[src/rtl/r2r_adc_pkg.sv]
// Shared types, default sizing and channel-search helper for the R2R SAR ADC controller.
package r2r_adc_pkg;

    typedef enum logic [2:0] {
        IDLE,
        MUX_SETTLE,
        TRIAL,
        RESULT,
        NEXT
    } state_e;

    localparam int DEF_WIDTH         = 8;
    localparam int DEF_CHANNELS      = 4;
    localparam int DEF_SETTLE_CYCLES = 50000;

    // Upper bound on CHANNELS supported by the search helper.
    localparam int MAX_CH = 64;

    // Lowest set bit of mask at index >= from, or -1 when none remains.
    function automatic int next_set(input logic [MAX_CH-1:0] mask, input int from);
        next_set = -1;
        for (int i = MAX_CH - 1; i >= 0; i--) begin
            if (mask[i] && i >= from) next_set = i;
        end
    endfunction

endpackage

[src/rtl/settle_timer.sv]
// Load/count/done timer: done_o rises SETTLE_CYCLES cycles after load_i, including the load cycle's successor.
module settle_timer #(
    parameter  int SETTLE_CYCLES = 1,
    localparam int CNT_W         = $clog2(SETTLE_CYCLES + 1)
) (
    input  logic clk_i,
    input  logic reset_i,
    input  logic load_i,
    output logic done_o
);

    logic [CNT_W-1:0] cnt_q;

    always_ff @(posedge clk_i) begin
        if (reset_i)            cnt_q <= '0;
        else if (load_i)        cnt_q <= CNT_W'(SETTLE_CYCLES - 1);
        else if (cnt_q != '0)   cnt_q <= cnt_q - 1'b1;
    end

    assign done_o = (cnt_q == '0);

endmodule

[src/rtl/r2r_sar_adc_mc.sv]
// Multi-channel SAR ADC controller for an R-2R ladder and analog input mux.
// Define R2R_SAR_AVG_EN to average 2^AVG_LOG2 back-to-back conversions per channel.
module r2r_sar_adc_mc
    import r2r_adc_pkg::*;
#(
    parameter  int WIDTH         = DEF_WIDTH,
    parameter  int CHANNELS      = DEF_CHANNELS,
    parameter  int SETTLE_CYCLES = DEF_SETTLE_CYCLES,
    parameter  int AVG_LOG2      = 2,
    localparam int CH_W          = (CHANNELS > 1) ? $clog2(CHANNELS) : 1
) (
    input  logic                clk_i,
    input  logic                reset_i,
    input  logic                start_i,
    input  logic                cont_i,
    input  logic [CHANNELS-1:0] ch_enable_i,
    input  logic                comp_in_i,
    output logic [CH_W-1:0]     ch_sel_o,
    output logic [WIDTH-1:0]    r2r_bus_o,
    output logic                busy_o,
    output logic                res_valid_o,
    input  logic                res_ready_i,
    output logic [WIDTH-1:0]    res_code_o,
    output logic [CH_W-1:0]     res_ch_o,
    output logic                scan_done_o
);

    localparam int BIT_W = $clog2(WIDTH);

    state_e              state_q, state_d;
    logic [CHANNELS-1:0] mask_q, mask_d;
    logic [CH_W-1:0]     ch_q, ch_d;
    logic [WIDTH-1:0]    code_q, code_d;
    logic [BIT_W-1:0]    bit_q, bit_d;
    logic                tmr_load, tmr_done;
    logic [WIDTH-1:0]    trial_code, kept_code;
    int                  nxt_ch, first_ch;

`ifdef R2R_SAR_AVG_EN
    localparam int ACC_W = WIDTH + AVG_LOG2;
    localparam int SMP_W = (AVG_LOG2 > 0) ? AVG_LOG2 : 1;
    logic [ACC_W-1:0] acc_q, acc_d;
    logic [SMP_W-1:0] smp_q, smp_d;
`endif

    function automatic logic [MAX_CH-1:0] widen(input logic [CHANNELS-1:0] m);
        widen = '0;
        widen[CHANNELS-1:0] = m;
    endfunction

    settle_timer #(.SETTLE_CYCLES(SETTLE_CYCLES)) u_timer (
        .clk_i   (clk_i),
        .reset_i (reset_i),
        .load_i  (tmr_load),
        .done_o  (tmr_done)
    );

    assign trial_code = code_q | (WIDTH'(1) << bit_q);
    assign kept_code  = comp_in_i ? trial_code : code_q;
    assign nxt_ch     = next_set(widen(mask_q), int'(ch_q) + 1);
    assign first_ch   = next_set(widen(ch_enable_i), 0);

    always_ff @(posedge clk_i) begin
        if (reset_i) begin
            state_q <= IDLE;
            mask_q  <= '0;
            ch_q    <= '0;
            code_q  <= '0;
            bit_q   <= '0;
`ifdef R2R_SAR_AVG_EN
            acc_q   <= '0;
            smp_q   <= '0;
`endif
        end else begin
            state_q <= state_d;
            mask_q  <= mask_d;
            ch_q    <= ch_d;
            code_q  <= code_d;
            bit_q   <= bit_d;
`ifdef R2R_SAR_AVG_EN
            acc_q   <= acc_d;
            smp_q   <= smp_d;
`endif
        end
    end

    always_comb begin
        state_d  = state_q;
        mask_d   = mask_q;
        ch_d     = ch_q;
        code_d   = code_q;
        bit_d    = bit_q;
        tmr_load = 1'b0;
`ifdef R2R_SAR_AVG_EN
        acc_d    = acc_q;
        smp_d    = smp_q;
`endif
        case (state_q)
            IDLE: begin
                if (start_i && (ch_enable_i != '0)) begin
                    mask_d   = ch_enable_i;
                    ch_d     = CH_W'(first_ch);
                    state_d  = MUX_SETTLE;
                    tmr_load = 1'b1;
                end
            end
            MUX_SETTLE: begin
                if (tmr_done) begin
                    state_d  = TRIAL;
                    bit_d    = BIT_W'(WIDTH - 1);
                    code_d   = '0;
                    tmr_load = 1'b1;
`ifdef R2R_SAR_AVG_EN
                    acc_d    = '0;
                    smp_d    = '0;
`endif
                end
            end
            TRIAL: begin
                if (tmr_done) begin
                    code_d = kept_code;
                    if (bit_q != '0) begin
                        bit_d    = bit_q - 1'b1;
                        tmr_load = 1'b1;
                    end else begin
`ifdef R2R_SAR_AVG_EN
                        acc_d = acc_q + ACC_W'(kept_code);
                        if (smp_q == SMP_W'((1 << AVG_LOG2) - 1)) begin
                            state_d = RESULT;
                        end else begin
                            // Next sample restarts the search without another mux settle.
                            smp_d    = smp_q + 1'b1;
                            bit_d    = BIT_W'(WIDTH - 1);
                            code_d   = '0;
                            tmr_load = 1'b1;
                        end
`else
                        state_d = RESULT;
`endif
                    end
                end
            end
            RESULT: begin
                if (res_ready_i) state_d = NEXT;
            end
            NEXT: begin
                if (nxt_ch >= 0) begin
                    ch_d     = CH_W'(nxt_ch);
                    state_d  = MUX_SETTLE;
                    tmr_load = 1'b1;
                end else if (cont_i && (ch_enable_i != '0)) begin
                    mask_d   = ch_enable_i;
                    ch_d     = CH_W'(first_ch);
                    state_d  = MUX_SETTLE;
                    tmr_load = 1'b1;
                end else begin
                    if (cont_i) mask_d = ch_enable_i;
                    state_d = IDLE;
                end
            end
            default: state_d = IDLE;
        endcase
    end

    always_comb begin
        ch_sel_o    = ch_q;
        busy_o      = (state_q != IDLE);
        res_valid_o = (state_q == RESULT);
        scan_done_o = (state_q == NEXT) && (nxt_ch < 0);
        r2r_bus_o   = '0;
        res_code_o  = '0;
        res_ch_o    = '0;
        case (state_q)
            TRIAL:  r2r_bus_o = trial_code;
            RESULT: begin
                r2r_bus_o = code_q;
                res_ch_o  = ch_q;
`ifdef R2R_SAR_AVG_EN
                res_code_o = WIDTH'(acc_q >> AVG_LOG2);
`else
                res_code_o = code_q;
`endif
            end
            default: ;
        endcase
    end

endmodule
[config.mk]
export PLATFORM = asap7
export DESIGN_NAME = r2r_sar_adc_mc
export DESIGN_NICKNAME = d
export VERILOG_FILES = /design/src/rtl/r2r_adc_pkg.sv /design/src/rtl/settle_timer.sv /design/src/rtl/r2r_sar_adc_mc.sv
export SDC_FILE = /design/constraint.sdc
export NUM_CORES = 1
export LEC_CHECK = 0
export BUFFER_PORTS_ARGS = -buffer_cell BUFx2_ASAP7_75t_R
export CAP_MARGIN = 20
export CELL_PAD_IN_SITES_DETAIL_PLACEMENT = 0
export CELL_PAD_IN_SITES_GLOBAL_PLACEMENT = 1
export CORE_AREA = 1.5 1.5 11.2 11.4
export CORNER = TC
export DETAILED_ROUTE_END_ITERATION = 10
export DIE_AREA = 0 0 12.7 12.9
export PLACE_DENSITY = 0.7
export SLEW_MARGIN = 25
export SYNTH_ARGS = -nofsm -noshare
export SYNTH_HDL_FRONTEND = slang
export SYNTH_HIERARCHICAL = 1
export SYNTH_MINIMUM_KEEP_SIZE = 0
export SYNTH_SLANG_ARGS = --single-unit
[constraint.sdc]
# times in ps, capacitances in fF
create_clock -name clk_i -period 640 [get_ports clk_i]
set_input_delay 0 -clock clk_i [delete_from_list [all_inputs] [get_ports clk_i]]
set_output_delay 0 -clock clk_i [all_outputs]
set_load 3 [all_outputs]
==> impl_metrics.csv, run 1 <==
group,metric,value,unit
synth,synth_nets,297,
timing,layout_min_cycle_time,492,ps
finish,stdcell_area,38.9,sq um
critical_path,path_class,"register to register",
routing,via_per_inst,6.59,
cts,clock_sinks,35,
routing,drc,0,
cts,root_buffer,"BUFx2",
cts,clockBufferDepth,2,
placement,postPlaceCellArea,37.6,sq um
critical_path,cp.required,684,ps
synth,synth_cells,287,
routing,dr.pass1.iters,3,
cts,cts_tree,"done",
finish,final_common_cell,"BUFx2",
timing,hold_slack,2.47,ps
job,cap_violations,0,
timing,slew_viol_final,0,
synth,avgSynthCellArea,0.122,sq um
floorplan,io_pins,33,
finish,area_growth,11.5,%
finish,nFillCells,516,
floorplan,rows,36,
timing,worst_pin_slew,125,ps
placement,port_buffers,32,
cts,clk_pin_slew_worst_paths,33,ps
finish,antenna_cells,0,
timing,max_freq,2030,MHz
synth,synth_area,34.9,sq um
timing,final.setup.tns,0,ps
power,vdd_drop_max,1.72,mV
synth,synthDistinctLibCells,41,
timing,min_period_over_period,0.769,
routing,totalWireLength,704,um
synth,ys_seq_area_frac,0.292,
power,leakagePower,34.0,nW
timing,rsz0062_at_grt,"false",
power,power_density,6200,nW/um^2
cts,htree_levels,2,
timing,max_slew_margin,0.609,
synth,synth-async-reset-ratio,0,
critical_path,worstPathMaxFanout,16,
finish,nNetsFinal,331,
routing,vias,2597,
critical_path,crit_arrival,536,ps
floorplan,start_util,0.372,
finish,layout_common_cells,"BUFx2, DFFHQNx1, INVx1, NOR2x1, NAND2x1",
routing,drtIter0Drc,31,
finish,layout-drive-gt1-share,0.357,
outcome,outcome,"finished, final reports clean",
timing,finalSetupViolCount,0,
synth,ys_seq_elements,35,
placement,gp_congestion,0.504,
timing,hold_viol,0,
critical_path,cp-end-kind,"register",
min_path,hold_path_class,"input port to register",
global_routing,overflow,0,
routing,final_antenna_net_count,0,
global_routing,first_global_vias,2423,
floorplan,core_area,94.0,sq um
timing,finClkSkew,5.08,ps
global_routing,grt_max_degree,19,
cts,cts_resized,0,
synth,synth_warnings,33,
cts,clk_latency,53,ps
floorplan,fp.dieH,12.9,um
floorplan,die_area,164,sq um
global_routing,grtUsageTotal,0.0523,
critical_path,critPathLaunchType,"register",
routing,wl_per_cell,1.79,um
cts,cts_made_buffers,5,
floorplan,dieWidth,12.7,um
synth,ys.flop_type,"DFFHQNx1",
placement,hpwl,523,um
global_routing,grt_pass1_wl,1150,um
[worst paths after layout]
path                            cells past startpoint  slack, ps             start          endpoint
worst min-delay path                                3          2           reset_i  u_timer/cnt_q[6]
worst min register to register                      1         61         code_q[2]         code_q[2]
worst max-delay path                                9        148  u_timer/cnt_q[1]  u_timer/cnt_q[9]
worst max register to register                      9        148  u_timer/cnt_q[1]  u_timer/cnt_q[9]
[metrics by stage]
stage,setup WS (ps),instances,util,power [W]
5_1_grt,128,394,0.414,0.000251
3_5_place_dp,148,378,0.401,0.000204
2_1_floorplan,244,287,-,0.000199
3_3_place_gp,155,378,0.401,0.000204
4_1_cts,149,394,0.414,0.000243
6_report,148,394,0.414,0.000241
[repair_timing]
| action | CTS | global route |
|---|---|---|
| setup buffers | 0 | 0 |
| hold endpoints to repair | 12 | 0 |
| hold buffers | 8 | 0 |
[layout make-up]
type	count	area, sq um	area share
sequential	35	10.2	0.262
inverter	35	1.55	0.0397
multi-input combinational	204	21.4	0.551
tap	72	2.10	0.0539
clock buffer	8	0.714	0.0184
timing repair buffer	40	2.92	0.0749
[critical path, stage by stage, from the launching register on]
cell and delay, ps:
DFFHQNx1 75, AND4x1 65, AND4x2 74, AND2x4 37
AND2x4 21, AO21x1 62, INVx1 55, NAND2x1 31
OA211x2 31, OA211x2 26
[state kept, by name, summed over array words and instances, names as in the netlist]
name	flops
u_timer/cnt_q	16
code_q	8
bit_q	3
mask_q	3
state_q	3
ch_sel_o	2
[logic make-up (layout without fill, tap and decap cells)]
| logic type | after synthesis | count (layout) | synth area share |
|---|---|---|---|
| compound gates | 75 | 75 | 0.252 |
| xor+xnor | 1 | 1 | 0.00501 |
| buf+inv | 48 | 83 | 0.0931 |
| flops | 35 | 35 | 0.292 |
| simple gates | 128 | 128 | 0.357 |
[cells in the mapped netlist, drive strengths merged, types with 2 or more instances]
master,count,area (sq um)
DFFHQN,35,10.2
INV,35,1.55
NOR2,22,1.98
NAND2,21,1.84
OR3,20,1.75
OA21,17,1.74
AO21,16,1.43
AND3,15,1.44
AND4,15,1.63
AND2,14,1.34
BUF,13,1.71
OA211,11,1.28
AOI21,9,1.05
OR2,7,0.671
OAI21,5,0.583
OR4,5,0.510
AOI211,4,0.700
NAND3,4,0.642
OAI22,4,0.583
AO32,3,0.350
OR5,3,0.379
AO221,2,0.292
OA31,2,0.437
[report_power, final]
group          switching [W]  internal (W)
Clock              0.0000217     0.0000175
Combinational      0.0000553     0.0000483
Sequential         0.0000164     0.0000820
[layer usage]
layer	up-vias	GRT usage	routed length, um
M5	0	0.0168	19
M2	1368	0.121	296
M4	21	0.0165	53
M7	-	0	0
M3	130	0.100	335
M1	1078	-	-
M6	0	0	0
No activity file was read; power rests on OpenSTA's default activity.
==> run 2: changes to the inputs <==
--- a/config.mk
+++ b/config.mk
@@ -13,7 +13,7 @@
 export CORNER = TC
 export DETAILED_ROUTE_END_ITERATION = 10
 export DIE_AREA = 0 0 12.7 12.9
-export PLACE_DENSITY = 0.7
+export PLACE_DENSITY = 0.73
 export SLEW_MARGIN = 25
 export SYNTH_ARGS = -nofsm -noshare
 export SYNTH_HDL_FRONTEND = slang
==> constraint.sdc (replaced) <==
# times in ps, capacitances in fF
create_clock -name clk_i -period 420 [get_ports clk_i]
set_input_delay 0 -clock clk_i [delete_from_list [all_inputs] [get_ports clk_i]]
set_output_delay 0 -clock clk_i [all_outputs]
set_load 3 [all_outputs]
==> run 2 against run 1 <==
Critical path depth did not move. Combinational power rose by 63%. Non-clock buffer count rose by 7. Largest cell class unchanged. Hold slack got worse by 0.57 ps. Count of clock-buffer cells in the layout did not move. Sequential power rose by 46%. Highest routed layer unchanged. Critical path type unchanged. Utilization rose by 1.0 points. Global-route usage barely moved. Sequential share of layout area fell by 0.64 points. Routed wire length did not move. Clock skew rose by 1.4 ps.
==> impl_metrics.csv, run 2 (synthesized netlist as in run 1, its figures left out) <==
group,metric,value,unit
outcome,outcome,"finished, final reports clean",
timing,max_slew_margin,0.609,
floorplan,core_area,94.0,sq um
floorplan,die_area,164,sq um
timing,hold_viol,0,
floorplan,start_util,0.372,
critical_path,crit_arrival,403,ps
placement,dp_slack,58.0,ps
cts,clockBufferDepth,2,
timing,max_freq,2730,MHz
finish,postLayoutCoreUtil,0.425,
cts,htree_levels,2,
finish,largest_register_ffs,16,
timing,finClkSkew,6.45,ps
critical_path,critPathLaunchType,"register",
power,power_density,9940,nW/um^2
cts,clk_pin_slew_worst_paths,38,ps
finish,top_register,"u_timer/cnt_q",
critical_path,slowest_delay,73,ps
cts,clk_latency,54,ps
floorplan,io_pins,33,
cts,cts_tree,"done",
cts,cts_resized,0,
floorplan,fp.dieH,12.9,um
timing,worst_pin_slew,125,ps
cts,root_buffer,"BUFx2",
global_routing,grt_max_degree,19,
power,leakagePower,35.8,nW
finish,final_common_cell,"BUFx2",
global_routing,grtUsageTotal,0.0524,
critical_path,cp-end-kind,"register",
cts,clock_sinks,35,
timing,layout_min_cycle_time,366,ps
timing,finalSetupViolCount,0,
routing,wl_per_cell,1.76,um
finish,nFillCells,492,
critical_path,cp.required,458,ps
critical_path,critPathBufInv,1,
cts,cts_made_buffers,5,
min_path,hold_path_class,"input port to register",
routing,dr.pass1.iters,2,
routing,final_antenna_net_count,0,
timing,slew_viol_final,0,
global_routing,overflow,0,
timing,hold_slack,1.90,ps
critical_path,path_delay_family,"simple AND/OR/NAND/NOR gates",
timing,setup_ws,54.2,ps
routing,via_per_inst,6.59,
timing,rsz0062_at_grt,"false",
routing,totalWireLength,704,um
finish,layout_common_cells,"BUFx2, DFFHQNx1, INVx1, NOR2x1, NAND2x1",
finish,layout-drive-gt1-share,0.371,
global_routing,grt_pass1_wl,1150,um
floorplan,rows,36,
power,vdd_drop_max,2.27,mV
routing,vias,2641,
placement,hpwl,526,um
finish,nNetsFinal,338,
finish,reg_top3,"u_timer/cnt_q x16, code_q x8",
timing,min_period_over_period,0.871,
critical_path,worstPathMaxFanout,7,
placement,gp_congestion,0.534,
job,cap_violations,0,
global_routing,first_global_vias,2439,
timing,final.setup.tns,0,ps
floorplan,dieWidth,12.7,um
routing,drtIter0Drc,51,
finish,antenna_cells,0,
finish,area_growth,14.3,%
critical_path,path_class,"register to register",
placement,port_buffers,32,
critical_path,cp_slowest_cell,"DFFHQNx1",
routing,drc,0,
critical_path,crit_chain,"AND4x2 -> AND4x2 -> AND2x4 -> AND2x4 -> AO21x1 -> INVx1 -> AND2x2 -> AO32x1 -> AOI211x1",
run 2: metal layers:
layer	wire (um)	global-route usage	vias up
M6	0	0	0
M3	330	0.0994	131
M7	0	0	-
M5	19	0.0145	0
M4	54	0.0160	22
M1	-	-	1092
M2	300	0.125	1396
run 2: tightest hold or removal path, delay by kind of cell:
kind / cells / cell delay, ps
AO/OA/AOI/OAI: 1 / 18
buffers and inverters: 2 / 54
run 2: cell type report:
cell class	instances	area, sq um	area share
clock buffers	8	1.08	0.0270
inverters	35	1.55	0.0387
well taps	72	2.10	0.0526
flip-flops and latches	35	10.2	0.256
repair buffers	47	3.53	0.0884
multi-input cells	204	21.4	0.537
run 2: repair_timing:
item | CTS | global route
setup buffers | 0 | 0
hold endpoints to repair | 13 | 0
hold buffers | 8 | 0
setup endpoints to repair | 0 | 0
run 2: through the flow:
stage               total power, W  area (sq um)  std cells
floorplan                 0.000303          34.9        287
global placement          0.000316          38.2        385
detailed placement        0.000316          38.2        385
CTS                       0.000398          39.9        401
global route              0.000411          39.9        401
finish                    0.000397          39.9        401
run 2: power by group:
| group | internal [W] | leakage, nW | switching, W |
|---|---|---|---|
| logic | 0.0000779 | 26.6 | 0.0000916 |
| clock network | 0.0000479 | 1.43 | 0.0000352 |
| registers | 0.000125 | 7.79 | 0.0000191 |
run 2: path summary, 6_finish.rpt:
kind / from / end / slack, ps / cells after the start
setup / recovery: u_timer/cnt_q[9] / u_timer/cnt_q[3] / 54 / 9
hold / removal: reset_i / bit_q[0] / 2 / 3
setup reg to reg: u_timer/cnt_q[9] / u_timer/cnt_q[3] / 54 / 9
hold reg to reg: code_q[2] / code_q[2] / 60 / 1
==> run 3: changes to the inputs <==
--- a/config.mk
+++ b/config.mk
@@ -9,11 +9,11 @@
 export CAP_MARGIN = 20
 export CELL_PAD_IN_SITES_DETAIL_PLACEMENT = 0
 export CELL_PAD_IN_SITES_GLOBAL_PLACEMENT = 1
-export CORE_AREA = 1.5 1.5 11.2 11.4
+export CORE_AREA = 1.5 1.5 10.9 11.1
 export CORNER = TC
 export DETAILED_ROUTE_END_ITERATION = 10
-export DIE_AREA = 0 0 12.7 12.9
-export PLACE_DENSITY = 0.73
+export DIE_AREA = 0 0 12.4 12.6
+export PLACE_DENSITY = 0.77
 export SLEW_MARGIN = 25
 export SYNTH_ARGS = -nofsm -noshare
 export SYNTH_HDL_FRONTEND = slang
==> run 3 against run 2 <==
Critical path depth stayed put. Count of clock-buffer cells in the layout is the same. Maximum frequency increased by 1.2%. Clock skew is 0.31 ps higher. Via count up 2.2%. Global-route usage increased by 0.28 points. Power is 5.8% lower. Register-to-register slack improved by 4 ps. Combinational power barely moved.
==> impl_metrics.csv, run 3 (synthesized netlist as in run 1, its figures left out) <==
group,metric,value,unit
critical_path,rr_endpoint,"u_timer/cnt_q[13]",
cts,root_buffer,"BUFx2",
critical_path,cp-end-kind,"register",
routing,dr.pass1.iters,4,
placement,port_buffers,32,
power,clkPwrFrac,0.161,
floorplan,io_pins,33,
floorplan,rows,35,
min_path,hold_path_class,"input port to register",
cts,clock_sinks,35,
timing,max_slew_margin,0.606,
finish,final_common_cell,"BUFx2",
critical_path,path_class,"register to register",
power,vdd_drop_max,2.05,mV
cts,htree_levels,2,
routing,final_antenna_net_count,0,
global_routing,grt_pass1_wl,1160,um
cts,cts_tree,"done",
routing,wl_per_cell,1.74,um
routing,drc,0,
global_routing,grtUsageTotal,0.0552,
critical_path,worstPathMaxFanout,14,
timing,rsz0062_at_grt,"false",
timing,worst_pin_slew,126,ps
power,internal_power,0.000230,W
timing,final.setup.tns,0,ps
critical_path,crit-reg2reg-launch,"state_q[1]",
timing,finClkSkew,6.76,ps
cts,cts_setup_buffers,0,
routing,totalWireLength,695,um
finish,postLayoutCoreUtil,0.448,
routing,drtIter0Drc,88,
finish,largest_register_ffs,16,
finish,nNetsFinal,339,
cts,clk_pin_slew_worst_paths,36,ps
finish,area_growth,13.3,%
finish,top_register,"u_timer/cnt_q",
timing,layout_min_cycle_time,362,ps
cts,cts_resized,0,
critical_path,reg2regPathDepth,9,
placement,hpwl,518,um
critical_path,crit_arrival,399,ps
critical_path,cp-startpoint,"state_q[1]",
routing,vias,2698,
job,cap_violations,0,
critical_path,slowest_delay,69,ps
power,combPwrFrac,0.454,
cts,clk_latency,54,ps
timing,min_period_over_period,0.861,
routing,via_per_inst,6.75,
cts,clockBufferDepth,2,
finish,layout-drive-gt1-share,0.373,
floorplan,die_area,156,sq um
timing,slew_viol_final,0,
power,p_sw,0.000144,W
floorplan,fp.dieH,12.6,um
power,leakagePower,35.3,nW
timing,max_freq,2770,MHz
power,power_density,9450,nW/um^2
timing,finalSetupViolCount,0,
finish,reg_top3,"u_timer/cnt_q x16, code_q x8",
global_routing,first_global_vias,2522,
finish,antenna_cells,0,
timing,hold_viol,0,
critical_path,cp_slowest_cell,"DFFHQNx1",
global_routing,overflow,0,
critical_path,regToRegSetupSlack,58,ps
outcome,outcome,"finished, final reports clean",
critical_path,endpoint,"u_timer/cnt_q[13]",
floorplan,core_area,88.3,sq um
critical_path,crit_chain,"BUFx3 -> INVx1 -> AND3x4 -> NAND2x1 -> AO21x1 -> BUFx3 -> OR2x2 -> OR5x2 -> OAI21x1",
global_routing,grt_max_degree,19,
placement,gp_congestion,0.525,
critical_path,cpMostUsedCell,"BUFx3",
cts,cts_made_buffers,5,
floorplan,start_util,0.395,
finish,layout_common_cells,"BUFx2, DFFHQNx1, INVx1, NOR2x1, NAND2x1",
critical_path,cp.required,458,ps
critical_path,critPathLaunchType,"register",
floorplan,dieWidth,12.4,um
power,seqPwrFrac,0.385,
power,switching_share,0.385,
-- run 3: stage by stage --
stage / setup slack [ps] / instance area [sq um] / hold WS [ps] / power, W / std cells
finish: 58.5 / 39.6 / 4.77 / 0.000374 / 400
global route: 46.9 / 39.6 / 3.03 / 0.000388 / 400
global placement: 64.6 / 38.2 / 37.9 / 0.000316 / 383
CTS: 61.7 / 39.4 / 0.684 / 0.000374 / 398
detailed placement: 64.2 / 38.2 / 37.7 / 0.000316 / 383
floorplan: 24.5 / 34.9 / 19.4 / 0.000303 / 287
-- run 3: critical path: cells and delay by family, from the launching register on --
kind	cells	cell delay (ps)
flops	1	69
compound gates	2	36
buf+inv	3	91
simple gates	4	145
-- run 3: area by class of cell --
| type | count | area [sq um] |
|---|---|---|
| Tap cell | 70 | 2.04 |
| Sequential cell | 35 | 10.2 |
| Timing Repair Buffer | 48 | 3.60 |
| Clock buffer | 8 | 0.714 |
| Multi-Input combinational cell | 204 | 21.4 |
| Inverter | 35 | 1.55 |
| Fill cell | 471 | 48.7 |
-- run 3: worst min path at each step --
| stage | to | slack (ps) | startpoint | cells after the start |
|---|---|---|---|---|
| after floorplan | mask_q[2] | 19 | ch_enable_i[2] | 1 |
| after global placement | mask_q[3] | 38 | ch_enable_i[3] | 2 |
| after detailed placement | mask_q[3] | 38 | ch_enable_i[3] | 2 |
| after CTS | code_q[7] | 0.7 | comp_in_i | 5 |
| after global routing | state_q[0] | 3 | cont_i | 4 |
| final | bit_q[0] | 5 | reset_i | 3 |
-- run 3: power by group through the flow --
stage / clock (W) / sequential [W] / combinational (W)
6_report: 0.0000603 / 0.000144 / 0.000170
5_1_grt: 0.0000643 / 0.000145 / 0.000179
4_1_cts: 0.0000609 / 0.000144 / 0.000169
3_5_place_dp: 0 / 0.000148 / 0.000167
3_3_place_gp: 0 / 0.000148 / 0.000168
2_1_floorplan: 0 / 0.000147 / 0.000156
-- run 3: routing by layer --
metal	share of wire	wire (um)	GRT usage
M2	0.43	297	0.134
M5	0.032	22	0.0154
M7	0	0	0
M4	0.079	55	0.0178
M3	0.46	319	0.103
M6	0	0	0
-- run 3: timing repair --
action / CTS / global route
hold endpoints to repair: 11 / 2
setup endpoints to repair: 0 / 0
hold buffers: 7 / 2
